File: src/rtl/fpu_dispatch.sv
// fpu_dispatch
// Queues floating-point requests in a small FIFO, issues them one at a time
// to an external arithmetic unit, and holds each result in a single response
// slot until downstream accepts it.
//
// Parameters:
//   DEPTH  request FIFO entries (power of two, 2..16)
//   TAG_W  width of the request/response tag
//
// Ports:
//   clk, rst                 clock and asynchronous active-high reset
//   req_valid/req_ready      request handshake
//   req_a, req_b, req_op     request operands and operation code
//   req_tag                  request identifier, returned with the result
//   fpu_a, fpu_b, fpu_op     registered operands to the arithmetic unit
//   fpu_result, fpu_valid    result and result-valid from the arithmetic unit
//   rsp_valid/rsp_ready      response handshake
//   rsp_result, rsp_tag      captured result and its tag
//   rsp_dz                   divide-by-zero flag (FPU_DISPATCH_DZ_EN only)
//   busy                     work queued, in flight, or awaiting pickup
//
// Configuration:
//   FPU_DISPATCH_DZ_EN  when defined, adds the rsp_dz output.

module fpu_dispatch #(
  parameter int DEPTH = 4,
  parameter int TAG_W = 4
) (
  input  logic             clk,
  input  logic             rst,
  input  logic             req_valid,
  output logic             req_ready,
  input  logic [31:0]      req_a,
  input  logic [31:0]      req_b,
  input  logic [2:0]       req_op,
  input  logic [TAG_W-1:0] req_tag,
  output logic [31:0]      fpu_a,
  output logic [31:0]      fpu_b,
  output logic [2:0]       fpu_op,
  input  logic [31:0]      fpu_result,
  input  logic             fpu_valid,
  output logic             rsp_valid,
  input  logic             rsp_ready,
  output logic [31:0]      rsp_result,
  output logic [TAG_W-1:0] rsp_tag,
`ifdef FPU_DISPATCH_DZ_EN
  output logic             rsp_dz,
`endif
  output logic             busy
);

  localparam int PTR_W = (DEPTH > 1) ? $clog2(DEPTH) : 1;
  localparam int CNT_W = PTR_W + 1;

  typedef enum logic [1:0] {
    IDLE,
    ISSUE,
    CAPTURE
  } state_t;

  state_t state, next_state;

  logic [31:0]      a_mem   [DEPTH];
  logic [31:0]      b_mem   [DEPTH];
  logic [2:0]       op_mem  [DEPTH];
  logic [TAG_W-1:0] tag_mem [DEPTH];

  logic [PTR_W-1:0] wr_ptr, rd_ptr;
  logic [CNT_W-1:0] count;
  logic [TAG_W-1:0] issued_tag;

  logic push, pop, capture;

  // Readiness comes from the registered count only, so a pop in the same
  // cycle does not make a full FIFO look ready.
  assign req_ready = (count != CNT_W'(DEPTH));
  assign push      = req_valid && req_ready;
  assign busy      = (state != IDLE) || (count != '0) || rsp_valid;

  // Storage has no reset; entries are only read after being written.
  always_ff @(posedge clk) begin
    if (push) begin
      a_mem[wr_ptr]   <= req_a;
      b_mem[wr_ptr]   <= req_b;
      op_mem[wr_ptr]  <= req_op;
      tag_mem[wr_ptr] <= req_tag;
    end
  end

  always_ff @(posedge clk or posedge rst) begin
    if (rst) begin
      state <= IDLE;
    end else begin
      state <= next_state;
    end
  end

  // Capture needs the response slot empty or being drained on this same edge.
  always_comb begin
    next_state = state;
    pop        = 1'b0;
    capture    = 1'b0;
    case (state)
      IDLE: begin
        if (count != '0) begin
          pop        = 1'b1;
          next_state = ISSUE;
        end
      end
      ISSUE: begin
        next_state = CAPTURE;
      end
      CAPTURE: begin
        if (fpu_valid && (!rsp_valid || rsp_ready)) begin
          capture    = 1'b1;
          next_state = IDLE;
        end
      end
      default: begin
        next_state = IDLE;
      end
    endcase
  end

  always_ff @(posedge clk or posedge rst) begin
    if (rst) begin
      wr_ptr     <= '0;
      rd_ptr     <= '0;
      count      <= '0;
      fpu_a      <= '0;
      fpu_b      <= '0;
      fpu_op     <= '0;
      issued_tag <= '0;
      rsp_valid  <= 1'b0;
      rsp_result <= '0;
      rsp_tag    <= '0;
`ifdef FPU_DISPATCH_DZ_EN
      rsp_dz     <= 1'b0;
`endif
    end else begin
      if (push) begin
        wr_ptr <= wr_ptr + PTR_W'(1);
      end
      if (pop) begin
        rd_ptr     <= rd_ptr + PTR_W'(1);
        fpu_a      <= a_mem[rd_ptr];
        fpu_b      <= b_mem[rd_ptr];
        fpu_op     <= op_mem[rd_ptr];
        issued_tag <= tag_mem[rd_ptr];
      end
      case ({push, pop})
        2'b10:   count <= count + CNT_W'(1);
        2'b01:   count <= count - CNT_W'(1);
        default: count <= count;
      endcase
      if (capture) begin
        rsp_valid  <= 1'b1;
        rsp_result <= fpu_result;
        rsp_tag    <= issued_tag;
`ifdef FPU_DISPATCH_DZ_EN
        rsp_dz     <= (fpu_op == 3'd3) && (fpu_b == 32'd0);
`endif
      end else if (rsp_ready) begin
        rsp_valid <= 1'b0;
      end
    end
  end

endmodule

File: config.mk
export PLATFORM = ihp-sg13g2
export DESIGN_NAME = fpu_dispatch
export DESIGN_NICKNAME = d
export VERILOG_FILES = /design/src/rtl/fpu_dispatch.sv
export SDC_FILE = /design/constraint.sdc
export NUM_CORES = 1
export LEC_CHECK = 0
export ABC_AREA = 1
export BUFFER_PORTS_ARGS = -buffer_cell sg13g2_buf_1
export CAP_MARGIN = 5
export CORE_UTILIZATION = 45
export CTS_CLUSTER_SIZE = 7
export DETAILED_ROUTE_END_ITERATION = 6
export PLACE_DENSITY = 0.7
export SYNTH_ARGS = -nofsm -noshare
export SYNTH_HDL_FRONTEND = slang
export SYNTH_SLANG_ARGS = --single-unit
File: constraint.sdc
create_clock -name clk -period 2.34 [get_ports clk]
set_clock_uncertainty 0.1 [all_clocks]
set_input_delay 0 -clock clk [delete_from_list [all_inputs] [get_ports clk]]
set_output_delay 0 -clock clk [all_outputs]
set_load 0.02 [all_outputs]
==> results of run 1 <==
-- how the worst max path moves through the flow --
stage	slack, ns	start	depth (start not counted)	endpoint
CTS	0.61	count[0]	7	a_mem[3][21]
finish	0.64	count[0]	7	a_mem[3][21]
detailed placement	0.61	count[0]	7	a_mem[3][21]
global route	0.43	count[0]	7	a_mem[3][21]
floorplan	0.03	rst	1	count[0]
global placement	0.79	count[0]	7	a_mem[1][5]
-- cell usage in the layout, fill, tap and decap left out, drive strengths merged --
cell         instances
nand2              372
nand4                1
o21ai              575
nand3                4
inv                225
buf                521
mux2                32
nor2                76
a21oi               77
dlygate4sd3        111
dfrbpq             401
tiehi              284
and2                 1
nand2b               2
xnor2                4
nor2b                3
-- timing repair --
action,4_1_cts,5_1_grt
hold buffers,111,0
resized for setup,0,0
hold endpoints to repair,327,0
-- worst max-delay path: cells and delay by family, from the launching register on --
| family | cells | cell delay (ns) |
|---|---|---|
| simple gates | 2 | 0.52 |
| buf+inv | 3 | 0.50 |
| compound gates | 2 | 0.25 |
| flops | 1 | 0.20 |
-- layer usage --
layer | up-vias | global-route usage (%) | routed length [um]
Metal1 | 7803 | - | -
Metal2 | 6600 | 21.99 | 34920
Metal3 | 221 | 13.68 | 27070
Metal4 | 2 | 0.1281 | 1368
Metal5 | - | 0 | 2
-- per-stage QoR --
stage	instances	util, %	instance area (sq um)	setup slack [ns]	total power (uW)
after detailed placement	2496	50.69	36110	0.6149	21820
after global placement	2495	50.67	36110	0.7866	21530
after global routing	2689	58.42	41620	0.4346	30740
final	2689	58.42	41620	0.6393	29230
after CTS	2689	58.42	41620	0.6147	29340
after floorplan	2188	-	34760	0.02673	19940
-- final cells by class --
type / count / share of cell area [%]
Sequential cell: 401 / 47.19
Multi-Input combinational cell: 1147 / 23.83
Timing Repair Buffer: 550 / 12.19
Clock buffer: 82 / 8.884
Tie cell: 284 / 4.952
Inverter: 225 / 2.951
-- registers in the layout, summed over array words and instances, names as in the netlist, 3 cells and up --
signal	count
issued_tag	4
rsp_result	32
rsp_tag	4
tag_mem	16
fpu_a	32
op_mem	12
fpu_b	32
fpu_op	3
count	3
a_mem	128
b_mem	128
-- where the power goes --
part / switching [uW] / internal (uW) / total (uW)
logic: 4620 / 2570 / 7190
registers: 1030 / 13700 / 14800
clock network: 2220 / 5050 / 7270
-- kinds of logic after synthesis --
kind of cell | count (synthesis) | share of synthesized area [%]
and+or+nand+nor | 459 | 10.27
buffers and inverters | 356 | 9.596
other | 1 | 0.02219
muxes | 32 | 1.775
DFF | 401 | 60.06
xor gates and xnor gates | 4 | 0.1775
AOI/OAI and AO/OA | 652 | 18.10
==> metrics.md, run 1 <==
| Metric | Value |
|---|---|
| Main area contributors after synthesis | sg13g2_dfrbpq_1, sg13g2_o21ai_1, sg13g2_nand2_1, sg13g2_inv_1, sg13g2_buf_8 |
| Die outline area | 92790 sq um |
| Largest buffer count on any clock path | 3 |
| Reg-to-reg endpoint | a_mem[3][21] |
| Clock sinks | 401 |
| Worst hold path endpoint | rsp_result[27] |
| Post-layout net count | 2792 |
| VDD IR-drop max | 8.673 mV |
| Later-pin clock latency in the skew report | 0.40 ns |
| Post-synthesis register bit count | 401 |
| Hold/Removal Path Class | in2reg |
| Average detailed-routed wire length per instance | 23.56 um |
| Cells traversed along the worst timing path | nor2_2, a21oi_2, nand3_1, buf_2, buf_1, buf_1, o21ai_1 |
| Most used standard cells in the synthesized netlist | sg13g2_o21ai_1, sg13g2_dfrbpq_1, sg13g2_nand2_1, sg13g2_inv_1, sg13g2_a21oi_1 |
| Final worst-path cycle share | 72.68% |
| Detail-routed via count per cell | 5.439 |
| Unrepaired setup endpoints after global routing | false |
| Area of the mapped netlist | 32710 sq um |
| Largest fanout on the critical path | 8 |
| Total leakage power | 2.136 uW |
| Count of final setup violators | 0 |
| Proportion of layout cells with a drive suffix above 1 | 3.942% |
| Routability cong. | 0.4963 |
| Cell taking the most area after synthesis | sg13g2_dfrbpq_1 |
| Placeable core region | 71250 sq um |
| CP startpoint kind | flop |
| Hold Path Stages | 3 |
| Post-Route Hold Slack | 0.06150 ns |
| R2R setup slack | 0.64 ns |
| Setup Buffers After CTS | 0 |
| Failing checks | max-fanout violations |
| Number of antenna violations at the first check in global routing | 0 |
| Port buffer count | 213 |
| Yosys warns | 1 |
| I/O pin total | 214 |
| Required time at the endpoint of the critical path | 2.50 ns |
| Wire length reported by the detailed router | 63.36 mm |
| Congestion Overflow GR | 0 |
| Fillers | 3725 |
| CP arrival | 1.86 ns |
| Leading register cell type out of synthesis | sg13g2_dfrbpq_1 |
| Vias after detailed routing | 14626 |
| Area share of the largest cell type after synthesis | 60.06% |
| Antenna cells | 0 |
| Final critical-path required period | 1.701 ns |
| Inserted tap cell count | 0 |
| Global-route wire length before repair | 98.32 mm |
| Register area | 19640 sq um |
| Reg-to-reg startpoint | count[0] |
| Endpoints failing hold | 0 |
| 1st-pass router iterations | 5 |
| Critical-path top delay cell | sg13g2_nand3_1 |
| Final Slew Violations | 0 |
| Detail Placement HPWL | 47.26 mm |
| GRT Overall Usage | 8.742% |
| Path depth of the worst reg2reg path | 7 |
| Maximum cell stage delay along the critical path | 0.43 ns |
| TritonCTS clock tree | done |
| Initial core utilization | 45.91% |
| Transition time at the pin with the least slew margin | 0.4730 ns |
| Vias in the first global route | 14919 |
| Die span in x | 304.6 um |
| Setup Total Neg Slack | 0 ns |
| Mean Syn Cell Area | 17.17 sq um |
| Number of cells produced by synthesis | 1905 |
| Pins over their fanout limit | 1 |
| Count of distinct cell types in the synthesized netlist | 23 |
| Antenna-violating nets left | 0 |
| Outcome | complete, but fails checks |
| Die Y | 304.6 um |
| DR DRC count | 0 |
| Startpoint of the most critical hold path | fpu_result[27] |
| Number of H-tree levels | 4 |
| Row Count | 70 |
| Worst slew margin | 81.14% |
| Peak clock frequency supported by timing | 588.0 MHz |
| Most prevalent standard cell on the critical path | sg13g2_buf_1 |
| Crit path kind | reg2reg |
| Total clock buffers created by CTS | 75 |
| Sequential-to-total area share from yosys stat | 60.06% |
| Max-Cap Viols | 0 |
| DRC marker count from the first detailed-route iteration | 635 |
| Most frequently used cell type in the post-synthesis netlist | sg13g2_o21ai_1 |
| Synth-to-layout area growth | 27.25% |
| Maximum number of pins on one net before global-route repair | 17 |
| Cell chosen for the clock root | sg13g2_buf_8 |
| CTS clock-pin slew for the worst setup and hold paths | 0.02 ns |
| Critical Path End Type | flop |
| Pwr per Cell Area | 702.1 nW/um^2 |
| Area of combinational cells with multiple inputs | 9919 sq um |
Note: power is estimated with default switching activity, not from simulation.
==> run 2, diff against run 1 <==
ABC_AREA = 0   (was 1)
clock period = 1.4 ns   (was 2.34 ns; I/O delays follow)
==> metrics.md, run 2 <==
| Metric | Value |
|---|---|
| Largest buffer count on any clock path | 3 (unchanged) |
| Setup Total Neg Slack | 0 ns (unchanged) |
| Endpoints failing hold | 0 (unchanged) |
| Detail-routed via count per cell | 5.583 (+2.6%) |
| Post-route core utilization | 59.18% (+0.76 points) |
| Reg-to-reg endpoint | rsp_result[4] |
| Routability cong. | 0.5044 (+1.6%) |
| Initial core utilization | 45.36% (-0.55 points) |
| Most used standard cells in the synthesized netlist | sg13g2_dfrbpq_1, sg13g2_mux2_1, sg13g2_mux4_1, sg13g2_buf_8, sg13g2_buf_2 |
| Pwr Total | 51410 uW (+76%) |
| Area of the mapped netlist | 30950 sq um (-5.4%) |
| Required time at the endpoint of the critical path | 1.58 ns (-0.92 ns) |
| Transition time at the pin with the least slew margin | 0.2669 ns (-0.2062 ns) |
| Final Slew Violations | 0 (unchanged) |
| Startpoint of the most critical hold path | fpu_result[5] |
| Detail Placement HPWL | 38.88 mm (-18%) |
| Critical Path End Type | flop |
| TritonCTS clock tree | done |
| Peak clock frequency supported by timing | 731.7 MHz (+24%) |
| Leading cell types in the layout, fill and taps excluded | sg13g2_dfrbpq_1, sg13g2_mux2_1, sg13g2_tiehi |
| Row Count | 69 (-1.4%) |
| GRT Overall Usage | 7.978% (-0.76 points) |
| Antenna-violating nets left | 0 (unchanged) |
| Reg-to-reg startpoint | rsp_valid |
| Regs by FF count | a_mem (128), b_mem (128) |
| Number of antenna violations at the first check in global routing | 0 (unchanged) |
| I/O pin total | 214 (unchanged) |
| Count of distinct cell types in the synthesized netlist | 28 (+22%) |
| Outcome | complete, but fails checks |
| Area share of the largest cell type after synthesis | 63.48% (+3.4 points) |
| Pwr per Cell Area | 1273 nW/um^2 (+81%) |
| Die Y | 297.2 um (-2.4%) |
| Synth-to-layout area growth | 30.47% |
| Die outline area | 88350 sq um (-4.8%) |
| Clock sinks | 401 (unchanged) |
| Number of cells produced by synthesis | 969 (-49%) |
| Most frequently used cell type in the post-synthesis netlist | sg13g2_dfrbpq_1 |
| CP arrival | 1.55 ns (-0.31 ns) |
| Total clock buffers created by CTS | 75 (unchanged) |
| Number of H-tree levels | 4 (unchanged) |
| CP startpoint kind | flop |
| 1st-pass router iterations | 4 (-1) |
| Crit path kind | reg2reg |
| Post-layout net count | 1833 (-34%) |
| Congestion Overflow GR | 0 (unchanged) |
| Sequential-to-total area share from yosys stat | 63.48% (+3.4 points) |
| Worst hold path endpoint | rsp_result[5] |
| Cell taking the most area after synthesis | sg13g2_dfrbpq_1 |
| Most common library cell in the layout ignoring fill and taps | sg13g2_dfrbpq_1 |
| Failing checks | max-fanout violations |
| Die span in x | 297.2 um (-2.4%) |
| VDD IR-drop max | 47.14 mV (+440%) |
| Proportion of layout cells with a drive suffix above 1 | 9.538% (+5.6 points) |
| Leading register cell type out of synthesis | sg13g2_dfrbpq_1 |
| Antenna cells | 0 (unchanged) |
| Fillers | 3141 (-16%) |
| Mean Syn Cell Area | 31.94 sq um (+86%) |
| Count of final setup violators | 0 (unchanged) |
| Maximum number of pins on one net before global-route repair | 17 (unchanged) |
| Later-pin clock latency in the skew report | 0.40 ns (about the same) |
| Wire length reported by the detailed router | 53.57 mm (-15%) |
| R2R setup slack | 0.03 ns (-0.61 ns) |
| Max-Cap Viols | 0 (unchanged) |
| Vias in the first global route | 11035 (-26%) |
| Average detailed-routed wire length per instance | 30.96 um (+31%) |
| Setup crit start | rsp_valid |
| Inserted tap cell count | 0 (unchanged) |
| Port buffer count | 213 (unchanged) |
| Global-route wire length before repair | 82.69 mm (-16%) |
| Vias after detailed routing | 9659 (-34%) |
| Hold Path Stages | 3 (unchanged) |
| Largest fanout on the critical path | 8 (unchanged) |
| Final worst-path cycle share | 97.62% (+25 points) |
| Pins over their fanout limit | 1 (unchanged) |
| Path depth of the worst reg2reg path | 6 (-1) |
| Cell chosen for the clock root | sg13g2_buf_8 |
| Worst slew margin | 89.36% (+8.2 points) |
| Main area contributors after synthesis | sg13g2_dfrbpq_1, sg13g2_mux2_1, sg13g2_mux4_1, sg13g2_buf_8, sg13g2_buf_2 |
| Placeable core region | 68230 sq um (-4.2%) |
| CTS clock-pin slew for the worst setup and hold paths | 0.02 ns (about the same) |
| Total leakage power | 2.112 uW (-1.1%) |
| DR DRC count | 0 (unchanged) |
| DRC marker count from the first detailed-route iteration | 352 (-45%) |
| Yosys warns | 1 (unchanged) |
| Hold/Removal Path Class | in2reg |
| Post-synthesis register bit count | 401 (unchanged) |
| Final critical-path required period | 1.367 ns (-0.3341 ns) |
[run 2: cell types whose count changed in the layout (fill, tap and decap cells not counted), sizes merged, moves of 71 or more]
cell and delta:
o21ai -574, inv -222, a21oi -73, buf -92, nor2 -72, mux4 +71
nand2 -366, mux2 +360
[run 2: routing by layer]
metal / track usage, % / share of wire [%] / wire, um
Metal5: 0 / 0 / 0
Metal2: 19.86 / 56 / 29770
Metal3: 12.73 / 44 / 23460
Metal4: 0.02415 / 0.63 / 336
[run 2: power by group]
| group | internal, uW | switching [uW] |
|---|---|---|
| logic | 8420 | 5080 |
| registers | 23700 | 2050 |
| clock network | 8440 | 3710 |
[run 2: final cells by class]
cell class	count	area (sq um)	area share, %
Timing Repair Buffer	461	4754	11.77
Inverter	3	18.14	0.04493
Sequential cell	401	19640	48.65
Clock buffer	82	3698	9.157
Multi-Input combinational cell	499	10200	25.27
Tie cell	284	2061	5.104
[run 2: worst max path at each step]
stage          slack [ns]             to  depth (start not counted)
6_report             0.03  rsp_result[4]                          6
3_3_place_gp         0.08    b_mem[3][7]                          6
3_5_place_dp         0.07    b_mem[3][5]                          6
2_1_floorplan        0.07       count[0]                          1
4_1_cts              0.03  rsp_result[4]                          5
5_1_grt             -0.01  rsp_result[4]                          6
[run 2: critical path: stages, from the launching register on]
cell,delay [ns]
sg13g2_dfrbpq_1,0.22
sg13g2_nand2b_2,0.10
sg13g2_nand4_1,0.05
sg13g2_buf_2,0.09
sg13g2_buf_4,0.13
sg13g2_mux2_1,0.18
sg13g2_dlygate4sd3_1,0.38
[run 2: repair_timing]
item / in CTS / in global routing
setup buffers: 0 / 1
hold endpoints to repair: 353 / 0
hold buffers: 114 / 0
setup endpoints to repair: 0 / 29
gates resized for setup: 0 / 7
[run 2: kinds of logic after synthesis]
kind of cell	share of synthesized area (%)
mux	31.72
flops	63.48
buf+inv	3.547
simple gates	0.7446
compound gates	0.2521
xor+xnor	0.2345
other cells	0.02345
[run 2: metrics by stage]
stage / cell area (sq um) / worst slack (ns) / hold WS (ns) / std cells
after floorplan: 33000 / 0.06642 / 0.02914 / 1252
after global placement: 34790 / 0.07593 / 0.09161 / 1533
after detailed placement: 34790 / 0.07204 / 0.09208 / 1533
after CTS: 40350 / 0.03479 / 0.002836 / 1729
after global routing: 40380 / -0.01415 / 0.001098 / 1730
final: 40380 / 0.03338 / 0.04690 / 1730
==> run 3, diff against run 2 <==
PLACE_DENSITY = 0.67   (was 0.7)
clock period = 1.7 ns   (was 1.4 ns; I/O delays follow)
==> metrics.md, run 3 (synthesis gave the netlist of run 2 again) <==
| Metric | Value |
|---|---|
| Area of combinational cells with multiple inputs | 10200 sq um (about the same) |
| Fillers | 3155 (+0.45%) |
| Antenna-violating nets left | 0 (unchanged) |
| Routability cong. | 0.4998 (-0.91%) |
| Proportion of layout cells with a drive suffix above 1 | 7.715% (-1.8 points) |
| Total placed instance area | 34700 sq um (-0.25%) |
| Post-Route Hold Slack | 0.05627 ns (+0.009366 ns) |
| Number of antenna violations at the first check in global routing | 0 (unchanged) |
| Initial core utilization | 45.36% (unchanged) |
| Detail Placement HPWL | 38.30 mm (-1.5%) |
| CP arrival | 1.66 ns (+0.11 ns) |
| Final worst-path cycle share | 87.52% (-10 points) |
| Pins over their fanout limit | 1 (unchanged) |
| Transition time at the pin with the least slew margin | 0.3038 ns (+0.03698 ns) |
| Final critical-path required period | 1.488 ns (+0.1212 ns) |
| Failing checks | max-fanout violations |
| Synth-to-layout area growth | 29.93% |
| Max-Cap Viols | 0 (unchanged) |
| GRT Overall Usage | 7.937% (-0.041 points) |
| Row Count | 69 (unchanged) |
| TritonCTS clock tree | done |
| VDD IR-drop max | 10.13 mV (-79%) |
| Total leakage power | 2.119 uW (+0.32%) |
| I/O pin total | 214 (unchanged) |
| Port buffer count | 213 (unchanged) |
| Most prevalent standard cell on the critical path | sg13g2_buf_1 |
| Congestion Overflow GR | 0 (unchanged) |
| Clock sinks | 401 (unchanged) |
| Inserted tap cell count | 0 (unchanged) |
| Outcome | complete, but fails checks |
| Cell chosen for the clock root | sg13g2_buf_8 |
| Global-route wire length before repair | 81.92 mm (-0.93%) |
| Die Y | 297.2 um (unchanged) |
| Largest buffer count on any clock path | 3 (unchanged) |
| Endpoints failing hold | 0 (unchanged) |
| Vias in the first global route | 11076 (+0.37%) |
| 1st-pass router iterations | 4 (unchanged) |
| Average detailed-routed wire length per instance | 30.86 um (-0.35%) |
| Antenna cells | 0 (unchanged) |
| Unrepaired setup endpoints after global routing | false |
| Count of final setup violators | 0 (unchanged) |
| DRC marker count from the first detailed-route iteration | 320 (-9.1%) |
| CTS clock-pin slew for the worst setup and hold paths | 0.02 ns (about the same) |
| Peak clock frequency supported by timing | 672.1 MHz (-8.1%) |
| Final Slew Violations | 0 (unchanged) |
| Register area | 19640 sq um (unchanged) |
| Setup Total Neg Slack | 0 ns (unchanged) |
| Maximum number of pins on one net before global-route repair | 17 (unchanged) |
| Wire length reported by the detailed router | 53.20 mm (-0.70%) |
| Leading cell types in the layout, fill and taps excluded | sg13g2_dfrbpq_1, sg13g2_mux2_1, sg13g2_buf_1 |
| Later-pin clock latency in the skew report | 0.40 ns (about the same) |
| Most common library cell in the layout ignoring fill and taps | sg13g2_dfrbpq_1 |
| Placeable core region | 68230 sq um (unchanged) |
| Cell area after layout | 40210 sq um (-0.42%) |
| Die outline area | 88350 sq um (unchanged) |
| CP startpoint kind | flop |
| Critical Path End Type | flop |
| Number of H-tree levels | 4 (unchanged) |
| Pwr per Cell Area | 1046 nW/um^2 (-18%) |
| Largest delay share family, worst path | buffers and inverters |
| Critical-path top delay cell | sg13g2_dfrbpq_1 |
| Die span in x | 297.2 um (unchanged) |
| Total clock buffers created by CTS | 75 (unchanged) |
| Largest fanout on the critical path | 8 (unchanged) |
| DR DRC count | 0 (unchanged) |
| Worst slew margin | 87.88% (-1.5 points) |
| Worst path bufs/invs | 3 (unchanged) |
| Hold/Removal Path Class | in2reg |
| Vias after detailed routing | 9583 (-0.79%) |
| Detail-routed via count per cell | 5.559 (-0.44%) |
| Regs by FF count | a_mem (128), b_mem (128) |
| Cells traversed along the worst timing path | nor2_2, a21oi_2, nand3b_1, buf_1, buf_1, buf_2, mux2_1 |
| Post-layout net count | 1827 (-0.33%) |
| Required time at the endpoint of the critical path | 1.88 ns (+0.30 ns) |
| Maximum cell stage delay along the critical path | 0.24 ns (-0.14 ns) |
| Crit path kind | reg2reg |
==> run 3: cell types whose count changed in the layout (fill, tap and decap cells not counted), moves of 4 or more <==
cell / change
sg13g2_dlygate4sd3_1: -4
sg13g2_buf_1: +28
sg13g2_buf_8: +4
sg13g2_buf_4: -16
sg13g2_buf_2: -18
==> run 3: worst paths after layout <==
path                                     start             end  slack [ns]  cells after the start
worst min register to register        fpu_b[9]        fpu_b[9]        0.21                      1
worst max-delay path                  count[1]     a_mem[2][2]        0.21                      7
max in group asynchronous                  rst       fpu_b[31]        0.74                      5
worst min-delay path            fpu_result[21]  rsp_result[21]        0.06                      3
min in group asynchronous                  rst  rsp_result[28]        0.18                      3
worst max register to register        count[1]     a_mem[2][2]        0.21                      7
==> run 3: layout make-up <==
cell class                 count  area share (%)
sequential                   401           48.85
multi-input combinational    499           25.36
timing repair buffer         455           11.42
clock buffer                  82           9.196
tie                          284           5.126
inverter                       3         0.04512
==> run 3: stage by stage <==
stage	setup WS, ns	util, %	std cells	total power [uW]
final	0.2122	58.93	1724	42070
after global routing	0.06018	58.93	1724	43790
after CTS	0.001431	58.91	1722	42390
after detailed placement	0.01594	50.86	1530	32120
after global placement	0.05588	50.86	1530	31870
after floorplan	0.3664	-	1252	29450
==> run 3: what timing repair did <==
item,in CTS,in global routing
hold buffers,110,0
setup endpoints to repair,0,36
resized for setup,0,0
setup buffers,0,2
endpoints found under the hold margin,343,0
==> run 3: tightest hold or removal path, cell delays in order <==
cell and delay [ns]:
sg13g2_dlygate4sd3_1 0.34, sg13g2_buf_1 0.07, sg13g2_mux2_1 0.09
==> run 3: routing by layer <==
metal	vias up	track usage, %	routed length, um
Metal5	-	0	0
Metal4	0	0.1111	566
Metal3	54	13.14	24240
Metal2	4298	19.07	28390
Metal1	5231	-	-
==> run 3: report_power, final <==
group,internal [uW],switching [uW],total (uW)
logic,6770,4130,10900
clock network,6950,3040,10000
registers,19500,1660,21200
